$ cat src/rtl/ctrl_pkg.sv
// Shared types and field positions for the decode/control stage.
package ctrl_pkg;

  localparam int INSTR_W = 24;
  localparam int OP_MSB  = 23;
  localparam int OP_LSB  = 20;
  localparam int RD_MSB  = 19;
  localparam int RD_LSB  = 16;
  localparam int RS1_MSB = 15;
  localparam int RS1_LSB = 12;
  localparam int RS2_MSB = 11;
  localparam int RS2_LSB = 8;
  localparam int IMM_MSB = 7;
  localparam int IMM_LSB = 0;

  typedef enum logic [3:0] {
    OP_NOP  = 4'h0,
    OP_ADD  = 4'h1,
    OP_SUB  = 4'h2,
    OP_AND  = 4'h3,
    OP_OR   = 4'h4,
    OP_ADDI = 4'h5,
    OP_LW   = 4'h6,
    OP_SW   = 4'h7,
    OP_BEQ  = 4'h8,
    OP_BNE  = 4'h9,
    OP_JMP  = 4'hA,
    OP_MUL  = 4'hB,
    OP_CMP  = 4'hC,
    OP_HALT = 4'hF
  } opcode_e;

  typedef enum logic [2:0] {
    ALU_ADD = 3'd0,
    ALU_SUB = 3'd1,
    ALU_AND = 3'd2,
    ALU_OR  = 3'd3,
    ALU_MUL = 3'd4
  } alu_op_e;

  typedef enum logic [1:0] {
    ST_IDLE     = 2'd0,
    ST_MUL_BUSY = 2'd1,
    ST_HALTED   = 2'd2
  } state_e;

endpackage

$ cat src/rtl/mul_sequencer.sv
// Cycle counter for a multi-cycle MUL: counts occupancy and flags the final cycle.
module mul_sequencer #(
  parameter int MUL_CYCLES = 3
) (
  input  logic clk,
  input  logic rst_n,
  input  logic start,
  input  logic active,
  output logic last,
  output logic busy_stall
);
  import ctrl_pkg::*;

  localparam logic [3:0] LAST_CNT = 4'(MUL_CYCLES - 1);

  logic [3:0] count;

  always_ff @(posedge clk or negedge rst_n) begin
    if (!rst_n)           count <= 4'd0;
    else if (start)       count <= 4'd1;
    else if (last)        count <= 4'd0;
    else if (active)      count <= count + 4'd1;
  end

  assign last       = active && (count == LAST_CNT);
  assign busy_stall = active && !last;

endmodule

$ cat src/rtl/control_unit.sv
// Decode/control stage: combinational decode, status flags, MUL sequencing, sticky HALT.
// Optional build macro CTRL_PERF_CNT_EN adds retired/stall performance counters.
module control_unit
  import ctrl_pkg::*;
#(
  parameter int         MUL_CYCLES = 3,
  parameter logic [1:0] FLAG_RST   = 2'b00
) (
  input  logic               CLK,
  input  logic               reset,
  input  logic [INSTR_W-1:0] Instr,
  input  logic               alu_zero,
  input  logic               alu_neg,
  output logic [7:0]         immediate,
  output logic               PCSrc,
  output logic               stall,
  output logic               RegWrite,
  output logic               ALUSrc,
  output logic [2:0]         ALUOp,
  output logic               MemWrite,
  output logic               MemToReg,
  output logic [3:0]         rd,
  output logic [3:0]         rs1,
  output logic [3:0]         rs2,
  output logic               flag_z,
  output logic               flag_n,
  output logic               halted,
  output logic               illegal
`ifdef CTRL_PERF_CNT_EN
  ,
  output logic [15:0]        retired_cnt,
  output logic [15:0]        stall_cnt
`endif
);

  state_e  state, state_nxt;
  opcode_e op;
  logic    mul_start, retire, upd_flags;
  logic    seq_last, seq_stall;

  assign op        = opcode_e'(Instr[OP_MSB:OP_LSB]);
  assign rd        = Instr[RD_MSB:RD_LSB];
  assign rs1       = Instr[RS1_MSB:RS1_LSB];
  assign rs2       = Instr[RS2_MSB:RS2_LSB];
  assign immediate = Instr[IMM_MSB:IMM_LSB];

  mul_sequencer #(.MUL_CYCLES(MUL_CYCLES)) u_mul_seq (
    .clk        (CLK),
    .rst_n      (reset),
    .start      (mul_start),
    .active     (state == ST_MUL_BUSY),
    .last       (seq_last),
    .busy_stall (seq_stall)
  );

  always_ff @(posedge CLK or negedge reset) begin
    if (!reset) state <= ST_IDLE;
    else        state <= state_nxt;
  end

  always_ff @(posedge CLK or negedge reset) begin
    if (!reset)         {flag_n, flag_z} <= FLAG_RST;
    else if (upd_flags) {flag_n, flag_z} <= {alu_neg, alu_zero};
  end

  // Outputs are held low while reset is asserted, independent of decode.
  always_comb begin
    state_nxt = state;
    mul_start = 1'b0;
    retire    = 1'b0;
    upd_flags = 1'b0;
    PCSrc     = 1'b0;
    stall     = 1'b0;
    RegWrite  = 1'b0;
    ALUSrc    = 1'b0;
    ALUOp     = ALU_ADD;
    MemWrite  = 1'b0;
    MemToReg  = 1'b0;
    halted    = 1'b0;
    illegal   = 1'b0;
    if (reset) begin
      case (state)
        ST_HALTED: begin
          halted = 1'b1;
          stall  = 1'b1;
        end
        ST_MUL_BUSY: begin
          ALUOp = ALU_MUL;
          stall = seq_stall;
          if (seq_last) begin
            RegWrite  = 1'b1;
            retire    = 1'b1;
            upd_flags = 1'b1;
            state_nxt = ST_IDLE;
          end
        end
        ST_IDLE: begin
          retire = 1'b1;
          case (op)
            OP_NOP: ;
            OP_ADD:  begin RegWrite = 1'b1; upd_flags = 1'b1; end
            OP_SUB:  begin RegWrite = 1'b1; ALUOp = ALU_SUB; upd_flags = 1'b1; end
            OP_AND:  begin RegWrite = 1'b1; ALUOp = ALU_AND; upd_flags = 1'b1; end
            OP_OR:   begin RegWrite = 1'b1; ALUOp = ALU_OR;  upd_flags = 1'b1; end
            OP_ADDI: begin RegWrite = 1'b1; ALUSrc = 1'b1;   upd_flags = 1'b1; end
            OP_LW:   begin RegWrite = 1'b1; ALUSrc = 1'b1; MemToReg = 1'b1; end
            OP_SW:   begin MemWrite = 1'b1; ALUSrc = 1'b1; end
            OP_BEQ:  PCSrc = flag_z;
            OP_BNE:  PCSrc = !flag_z;
            OP_JMP:  PCSrc = 1'b1;
            OP_CMP:  begin ALUOp = ALU_SUB; upd_flags = 1'b1; end
            OP_MUL: begin
              ALUOp = ALU_MUL;
              if (MUL_CYCLES > 1) begin
                stall     = 1'b1;
                retire    = 1'b0;
                mul_start = 1'b1;
                state_nxt = ST_MUL_BUSY;
              end else begin
                RegWrite  = 1'b1;
                upd_flags = 1'b1;
              end
            end
            OP_HALT: begin
              stall     = 1'b1;
              retire    = 1'b0;
              state_nxt = ST_HALTED;
            end
            default: illegal = 1'b1;
          endcase
        end
        default: state_nxt = ST_IDLE;
      endcase
    end
  end

`ifdef CTRL_PERF_CNT_EN
  always_ff @(posedge CLK or negedge reset) begin
    if (!reset) begin
      retired_cnt <= 16'd0;
      stall_cnt   <= 16'd0;
    end else begin
      if (retire && retired_cnt != 16'hFFFF)
        retired_cnt <= retired_cnt + 16'd1;
      if (stall && state != ST_HALTED && stall_cnt != 16'hFFFF)
        stall_cnt <= stall_cnt + 16'd1;
    end
  end
`endif

endmodule
$ cat config.mk
export PLATFORM = asap7
export DESIGN_NAME = control_unit
export DESIGN_NICKNAME = d
export VERILOG_FILES = /design/src/rtl/ctrl_pkg.sv /design/src/rtl/mul_sequencer.sv /design/src/rtl/control_unit.sv
export SDC_FILE = /design/constraint.sdc
export NUM_CORES = 1
export LEC_CHECK = 0
export ABC_AREA = 0
export BUFFER_PORTS_ARGS = -buffer_cell BUFx4_ASAP7_75t_R
export CORE_MARGIN = 2
export CORE_UTILIZATION = 39
export CORNER = BC
export DETAILED_ROUTE_END_ITERATION = 7
export PLACE_DENSITY = 0.77
export SYNTH_ARGS = -nofsm -noshare
export SYNTH_HDL_FRONTEND = slang
export SYNTH_SLANG_ARGS = --single-unit
$ cat constraint.sdc
# times in ps, capacitances in fF
create_clock -name CLK -period 160 [get_ports CLK]
set_input_delay 16 -clock CLK [delete_from_list [all_inputs] [get_ports CLK]]
set_output_delay 16 -clock CLK [all_outputs]
set_load 5 [all_outputs]
Word-level counts from Yosys, hierarchy flattened
Index checks and enable logic that the tools add are counted.
{ "word_totals": {"reg_bits": 8, "input_bits": 28} }
{ "classes": {"add_sub_neg": 1, "eq_ne": 18, "n_mux": 39, "bitwise_logic": 1, "n_reduce_logical": 14} }
{ "op_table": {"columns": ["op", "n"], "rows": [
  ["1-bit 2-to-1 mux", 26],
  ["4-bit equality test, second input constant", 6],
  ["4-bit by 3-bit equality test with 1-bit output, second input constant", 4],
  ["14-bit OR reduction", 1],
  ["4-bit by 2-bit equality test with 1-bit output, second input constant", 3],
  ["4-bit 2-to-1 mux", 3],
  ["3-bit one-hot mux with 4 select lines", 1],
  ["6-bit OR reduction", 2],
  ["1-bit one-hot mux with 3 select lines", 2],
  ["2-bit one-hot mux with 3 select lines", 1],
  ["3-bit one-hot mux with 2 select lines", 1],
  ["4-bit by 1-bit adder with 4-bit output, second input constant", 1],
  ["4-bit by 1-bit equality test with 1-bit output, second input constant", 1],
  ["4-bit zero test", 1],
  ["1-bit one-hot mux with 2 select lines", 2],
  ["2-bit one-hot mux with 2 select lines", 1],
  ["4-bit AND reduction", 1],
  ["2-bit OR reduction", 2],
  ["3-bit 2-to-1 mux", 1],
  ["3-bit by 1-bit != test with 1-bit output, second input constant", 1],
  ["3-bit nonzero test", 1],
  ["3-bit OR reduction", 1],
  ["2-bit by 1-bit equality test with 1-bit output, second input constant", 1],
  ["2-bit equality test, second input constant", 1],
  ["6 further kinds", 8]
]} }

Logic depth before layout (Yosys ltp)
Gate-level depths: netlist of the first run.
{ "logic_depth": {"ltp_word": 6, "mapped_depth": 5, "depth_no_buf": 4} }

Cells and area by module
Synthesis of the first run repeated with hierarchy kept, for this count alone.
{ "unflattened": {"cells_unflattened": 118, "hier_area_um2": 13.559} }
{ "by_module_without_submodules": {"columns": ["mod", "instances", "cells_each", "area_each_um2"], "rows": [
  ["control_unit", 1, 89, 9.798],
  ["mul_sequencer", 1, 29, 3.762]
]} }

Least setup slack after synthesis of the first run
OpenSTA, ideal clock, no wires.
{ "synth_timing": {"path_kind": "reg-to-output", "from": "reg state[0]", "to": "out MemToReg", "arrival_time_ps": 143.2, "slack_ps": 0.8, "path_stages_with_launch": 5, "path_buffers": 1, "path_cell_list": "DFFASRHQNx1 -> BUFx2 -> AND3x1 -> AND3x1 -> AND3x1"} }
{ "synth_via": {"elab_chain_len": 3} }
{ "synth_lines": {"columns": ["element", "line", "text"], "rows": [
  ["from (decl)", "control_unit.sv:36", "state_e state, state_nxt;"],
  ["from (signal assigned)", "control_unit.sv:58", "else state <= state_nxt;"],
  ["2-bit zero test", "control_unit.sv:82", "case (state)"],
  ["1-bit 2-to-1 mux", "control_unit.sv:82", null],
  ["1-bit 2-to-1 mux", "control_unit.sv:81", "if (reset) begin"],
  ["to (decl)", "control_unit.sv:21", "output logic MemToReg,"]
]} }
No other way between the ends.

Final worst setup path of the first run
{ "layout_timing": {"from": "reg state[1]", "to": "out MemWrite"} }
{ "layout_via": {"elab_chain_len": 3} }
{ "layout_lines": {"columns": ["element", "line", "text"], "rows": [
  ["2-bit zero test", "control_unit.sv:82", null],
  ["1-bit 2-to-1 mux", "control_unit.sv:82", null],
  ["1-bit 2-to-1 mux", "control_unit.sv:81", null],
  ["to (decl)", "control_unit.sv:20", "output logic MemWrite,"]
]} }
No other way between the ends.

==> impl_metrics.toml, run 1 <==
[outcome]
outcome = "finished with violations"
failed_checks = "setup timing"

[synthesis]
seq_area_frac_synth_pct = 26.5
mean_syn_cell_area_um2 = 0.111
ys_top_cells_by_area = "DFFASRHQNx1_ASAP7_75t_R, BUFx2_ASAP7_75t_R, AND3x1_ASAP7_75t_R, OA211x2_ASAP7_75t_R, OA21x2_ASAP7_75t_R"
synthesis.instances = 103
dominantRegCellSynth = "DFFASRHQNx1_ASAP7_75t_R"
yosysTopAreaCellShare_pct = 26.5
synth.cell_area_um2 = 11.5
synthTopCellsByCount = "BUFx2_ASAP7_75t_R, AND3x1_ASAP7_75t_R, INVx1_ASAP7_75t_R, DFFASRHQNx1_ASAP7_75t_R"
yosysWarningCount = 1
synth.lib_cells_used.distinct = 25
count_leader_synth = "BUFx2_ASAP7_75t_R"
yosys_register_bits = 8
synth-async-reset-ratio_pct = 100
synth_top_cell_by_area = "DFFASRHQNx1_ASAP7_75t_R"

[timing]
post-route-min-period_ps = 181
max_clock_freq_ghz = 5.52
unrepaired_setup_endpoints_after_global_routing = "yes"
timing.final.max_slew_violations = 0
tightestPinTransition_ps = 36.7
setup_total_negative_slack_ps = -176
timing.final.ws_setup_ps = -21.2
layout_worst_path_cycle_share_pct = 113
timing.final.setup_violations = 13
maxSlewHeadroom_pct = 88.5
final_clock_skew_ps = 1.94
hold_viol_final = 0

[cts]
cts_inserted_buffers = 3
clockBufferDepth = 2
h_tree_depth = 1
worst_setup_hold_path_clk_slew_ps = 12
cts_num_sinks = 8
source_to_sink_clock_delay_at_the_later_pin_of_the_worst_skew_pair_ps = 28
root_buffer = "BUFx2_ASAP7_75t_R"
tritoncts = "done"

[worst_hold_path]
min_path_type = "in2reg"

[drt]
route.vias.total = 959
detailedRoute.firstIterationViolations = 6
route.final.wire_length_um = 290
first_pass_drt_iterations = 2
via_per_inst = 5.81
postRouteAntennaNets = 0
remaining_drc_errors = 0
drt-wirelength-per-cell_um = 1.76

[setup_path]
cp-start-kind = "register"
cp_data_required_time_ps = 144
cpPeakStageDelay_ps = 53
critPathMostFrequentCell = "AND3x4_ASAP7_75t_R"
timing.critical_path.fanout_max = 5
criticalPathCategory = "reg2out"
critPathArrivalTime_ps = 165
critical_path.slowest_cell = "DFFASRHQNx1_ASAP7_75t_R"
cp_cell_sequence = "AND3x4 -> AND3x4 -> AND3x1 -> BUFx6f"
endpoint_kind = "primary output"

[place]
hpwl_um = 209
placed_area_um2 = 13.5
routabilityCongestion = 0.528
port_buffers = 20

[grt]
first_global_vias = 947
grt_util_all_layers_pct = 4.04
wire_length_of_the_first_global_routing_pass_um = 463
grt_max_degree = 14
overflow = 0

[power_and_ir_drop]
total_switching_power_w = 0.000226
pwr-share-seq_pct = 23.7
power.share.combinational_pct = 68.0
static-leakage-power_nw = 11.1
ir_drop_mv = 19.7
power.density_cell_area_mw_per_mm2 = 38600
int_pwr_w = 0.000392
post-layout-total-power_w = 0.000618
share_clk_of_total_power_pct = 8.3
sw_frac_of_total_pct = 36.6

[run]
max_cap_viol_count = 0

[floorplanning]
die_h_um = 9.42
die_area_um2 = 88.7
io-pin-count = 61
num_rows = 19
core-area_um2 = 27.4
start_util_pct = 41.8
die_w_um = 9.42

[finish]
multi_input_area_um2 = 6.43
antenna_cells_inserted = 0
fillerInstances = 162
syn2layout_area_growth_pct = 39.9
post_route_cells_drive_above_1_share_pct = 55.9
finish.instance_area_um2 = 16.0
final_net_count = 157
regArea_um2 = 3.03
[cell type report]
cell class	instances	share of cell area, %
tie	8	2.18
sequential	8	18.9
tap	38	6.91
timing repair buffer	40	27.5
inverter	10	3.00
clock buffer	3	1.36
multi-input combinational	58	40.1
[path summary, 6_finish.rpt]
kind | endpoint | slack [ps] | cells past startpoint | startpoint
max in group asynchronous | flag_n$_DFFE_PN0P_ | 130 | 3 | reset
setup reg to reg | flag_n$_DFFE_PN0P_ | -3 | 5 | state[1]$_DFFE_PN0P_
hold reg to reg | u_mul_seq.count[2]$_DFFE_PN0P_ | 61 | 3 | u_mul_seq.count[2]$_DFFE_PN0P_
hold / removal | flag_n$_DFFE_PN0P_ | 9 | 2 | alu_neg
min in group asynchronous | u_mul_seq.count[3]$_DFFE_PN0P_ | 14 | 3 | reset
setup / recovery | MemWrite | -21 | 4 | state[1]$_DFFE_PN0P_
[metrics by stage]
stage                     instances  setup slack (ps)  util, %  hold WS [ps]
after global routing            165             -23.7     58.5          7.45
after global placement          149              4.56     49.3          22.0
after CTS                       163             -18.8     57.6          8.54
final                           165             -21.2     58.5          8.81
after detailed placement        149              2.97     49.3          22.2
after floorplan                 110             0.770        -        -0.903
[power by group through the flow]
stage	registers (W)	clock network [W]	logic [W]
after floorplan	0.000154	0	0.000272
after global routing	0.000148	0.0000543	0.000437
final	0.000147	0.0000514	0.000420
after global placement	0.000156	0	0.000320
after detailed placement	0.000156	0	0.000323
after CTS	0.000146	0.0000510	0.000406
[cells in the final DEF (no fill, tap or decap), drive strengths merged]
| cell | instances |
|---|---|
| OR5 | 1 |
| AO21 | 5 |
| OA21 | 5 |
| NOR3 | 1 |
| DFFASRHQN | 8 |
| OR3 | 4 |
| OAI21 | 3 |
| NAND3 | 1 |
| AND3 | 15 |
| XOR2 | 2 |
| AO221 | 1 |
| AND4 | 1 |
| AND2 | 5 |
| INV | 10 |
| NAND2 | 4 |
| OA22 | 1 |
| TIEHI | 8 |
| AND5 | 1 |
| BUF | 43 |
| OR4 | 3 |
| OA211 | 5 |
[state kept, by name, indices dropped and copies added (netlist names)]
signal and flops:
flag_n 1, flag_z 1, state 2, u_mul_seq.count 4
[timing repair]
action                                  4_1_cts  5_1_grt
hold buffers                                  2        0
hold endpoints to repair                      4        0
gates resized for setup                      33        3
setup buffers                                 9        2
endpoints found under the setup margin       10       15
pin swaps                                    10        4
[worst max-delay path, delay by kind of cell, from the launching register on]
| kind | cells | cell delay (ps) |
|---|---|---|
| buffers and inverters | 1 | 15 |
| DFF | 1 | 53 |
| and+or+nand+nor | 3 | 68 |
[cell families after synthesis]
family / share of synthesized area, %
simple gates: 29.9
buf+inv: 21.2
compound gates: 19.2
flops: 26.5
xor+xnor: 2.80
other cells: 0.382
[layer usage]
layer | vias up | share of wire (%) | wire [um] | global-route usage, %
M4 | 28 | 12 | 36 | 2.48
M3 | 47 | 47 | 137 | 7.99
M5 | 10 | 5.5 | 16 | 2.09
M2 | 499 | 33 | 97 | 7.00
M6 | 0 | 0.34 | 1 | 0.349
M1 | 375 | - | - | -
M7 | - | 0 | 0 | 0
No activity file was read; power rests on OpenSTA's default activity.
==> run 2: changes to the inputs <==
--- a/config.mk
+++ b/config.mk
@@ -8,10 +8,12 @@
 export ABC_AREA = 0
 export BUFFER_PORTS_ARGS = -buffer_cell BUFx4_ASAP7_75t_R
 export CORE_MARGIN = 2
-export CORE_UTILIZATION = 39
+export CORE_UTILIZATION = 40
 export CORNER = BC
+export CTS_BUF_LIST = BUFx8_ASAP7_75t_R
 export DETAILED_ROUTE_END_ITERATION = 7
-export PLACE_DENSITY = 0.77
+export HOLD_SLACK_MARGIN = 6.0
+export PLACE_DENSITY = 0.79
 export SYNTH_ARGS = -nofsm -noshare
 export SYNTH_HDL_FRONTEND = slang
 export SYNTH_SLANG_ARGS = --single-unit
==> run 2 against run 1 <==
The flow still finishes with violations (setup timing). First-iteration DRC count rose by 67%. Worst hold slack improved by 0.52 ps. Via count up 4.1%. Cell count up 0.61%. Setup slack better by 2.4 ps. Clock power increased by 120%. Critical path depth is the same. Maximum frequency up 1.4%. Sequential share of layout area is 0.10 points lower. Power increased by 7.6%. Non-clock buffer count up 1. Count of clock-buffer cells in the layout unchanged.
==> impl_metrics.toml, run 2 (synthesis results as in run 1) <==
[outcome]
outcome = "finished with violations"
failed_checks = "setup timing"

[finish]
top_register = "u_mul_seq.count"
largest_register_ffs = 4
syn2layout_area_growth_pct = 40.7
mostFrequentLayoutCell = "BUFx3_ASAP7_75t_R"
final_net_count = 158
commonest_non_fill_non_tap_cells_in_the_layout = "BUFx3_ASAP7_75t_R, AND3x1_ASAP7_75t_R, BUFx4_ASAP7_75t_R, BUFx6f_ASAP7_75t_R, INVx1_ASAP7_75t_R"
antenna_cells_inserted = 0
top_regs = "u_mul_seq.count: 4 flops, state: 2 flops"
finish.instance_area_um2 = 16.1
post_route_cells_drive_above_1_share_pct = 54.7

[drt]
drt-wirelength-per-cell_um = 1.64
via_per_inst = 6.01
first_pass_drt_iterations = 3
postRouteAntennaNets = 0
route.final.wire_length_um = 272
detailedRoute.firstIterationViolations = 10
route.vias.total = 998
remaining_drc_errors = 0

[cts]
cts_inserted_buffers = 3
clockBufferDepth = 2
h_tree_depth = 1
root_buffer = "BUFx8_ASAP7_75t_R"
source_to_sink_clock_delay_at_the_later_pin_of_the_worst_skew_pair_ps = 31
tritoncts = "done"
worst_setup_hold_path_clk_slew_ps = 7
cts_num_sinks = 8

[worst_hold_path]
min_path_type = "in2async"

[floorplanning]
start_util_pct = 42.2
io-pin-count = 61
die_w_um = 9.35
die_h_um = 9.35
core-area_um2 = 27.1
die_area_um2 = 87.5
num_rows = 19

[timing]
timing.final.setup_violations = 12
timing.final.max_slew_violations = 0
timing.final.ws_setup_ps = -18.7
final_clock_skew_ps = 0.549
hold_viol_final = 0
layout_worst_path_cycle_share_pct = 112
max_clock_freq_ghz = 5.59
maxSlewHeadroom_pct = 90.6
post-route-min-period_ps = 179
unrepaired_setup_endpoints_after_global_routing = "yes"
tightestPinTransition_ps = 30.1

[power_and_ir_drop]
power.density_cell_area_mw_per_mm2 = 41200
ir_drop_mv = 17.2
static-leakage-power_nw = 10.8

[grt]
grt_util_all_layers_pct = 3.90
grt_max_degree = 14
wire_length_of_the_first_global_routing_pass_um = 440
first_global_vias = 946
overflow = 0

[run]
max_cap_viol_count = 0

[setup_path]
cp_data_required_time_ps = 144
endpoint_kind = "primary output"
criticalPathCategory = "reg2out"
timing.critical_path.fanout_max = 5
critPathArrivalTime_ps = 163
cp-start-kind = "register"

[place]
port_buffers = 20
hpwl_um = 206
placed_area_um2 = 13.7
routabilityCongestion = 0.534
detailedPlace.worstSlack_ps = 1.63
## run 2: cell type report
class                           count  area [um2]
Fill cell                         141        11.0
Clock buffer                        3       0.525
Inverter                           10       0.452
Timing Repair Buffer               41        4.29
Multi-Input combinational cell     58        6.37
Tie cell                            8       0.350
Tap cell                           38        1.11
Sequential cell                     8        3.03
## run 2: repair_timing
action / CTS / global route
hold buffers: 4 / 0
setup buffers: 8 / 0
gates resized for setup: 25 / 2
pin swaps: 10 / 4
endpoints found under the hold margin: 10 / 0
endpoints found under the setup margin: 11 / 12
## run 2: per-stage QoR
step | power (W) | setup TNS [ps] | instances | hold slack, ps | util (%)
after floorplan | 0.000426 | 0 | 110 | -0.903 | -
after global placement | 0.000483 | 0 | 151 | 18.4 | 50.5
after detailed placement | 0.000486 | 0 | 151 | 18.4 | 50.5
after CTS | 0.000660 | -146 | 166 | 8.93 | 59.2
after global routing | 0.000685 | -195 | 166 | 9.39 | 59.4
final | 0.000665 | -151 | 166 | 9.33 | 59.4
## run 2: worst paths after layout
check	from	to	slack, ps	cells past startpoint
max in group asynchronous	reset	state[0]$_DFFE_PN0P_	134	3
setup reg to reg	state[0]$_DFFE_PN0P_	u_mul_seq.count[3]$_DFFE_PN0P_	-8	5
hold / removal	reset	state[1]$_DFFE_PN0P_	9	3
hold reg to reg	u_mul_seq.count[2]$_DFFE_PN0P_	u_mul_seq.count[2]$_DFFE_PN0P_	62	3
min in group CLK	alu_zero	flag_z$_DFFE_PN0P_	17	3
setup / recovery	state[1]$_DFFE_PN0P_	MemToReg	-19	4
## run 2: metal layers
| metal | global-route usage, % | part of all wire (%) | wire [um] | up-vias |
|---|---|---|---|---|
| M7 | 0 | 0 | 0 | - |
| M4 | 3.24 | 15 | 41 | 32 |
| M2 | 6.71 | 32 | 88 | 522 |
| M1 | - | - | - | 377 |
| M3 | 7.14 | 46 | 126 | 61 |
| M6 | 0.210 | 0 | 0 | 0 |
| M5 | 2.11 | 5.1 | 14 | 6 |
## run 2: power by group
| part | internal (W) | switching (W) |
|---|---|---|
| logic | 0.000233 | 0.000173 |
| registers | 0.000125 | 0.0000224 |
| clock network | 0.0000844 | 0.0000283 |
## run 2: critical path, stage by stage (launching register included)
cell	delay, ps
DFFASRHQNx1_ASAP7_75t_R	48
AND3x4_ASAP7_75t_R	25
AND3x4_ASAP7_75t_R	20
AND3x1_ASAP7_75t_R	20
BUFx6f_ASAP7_75t_R	15
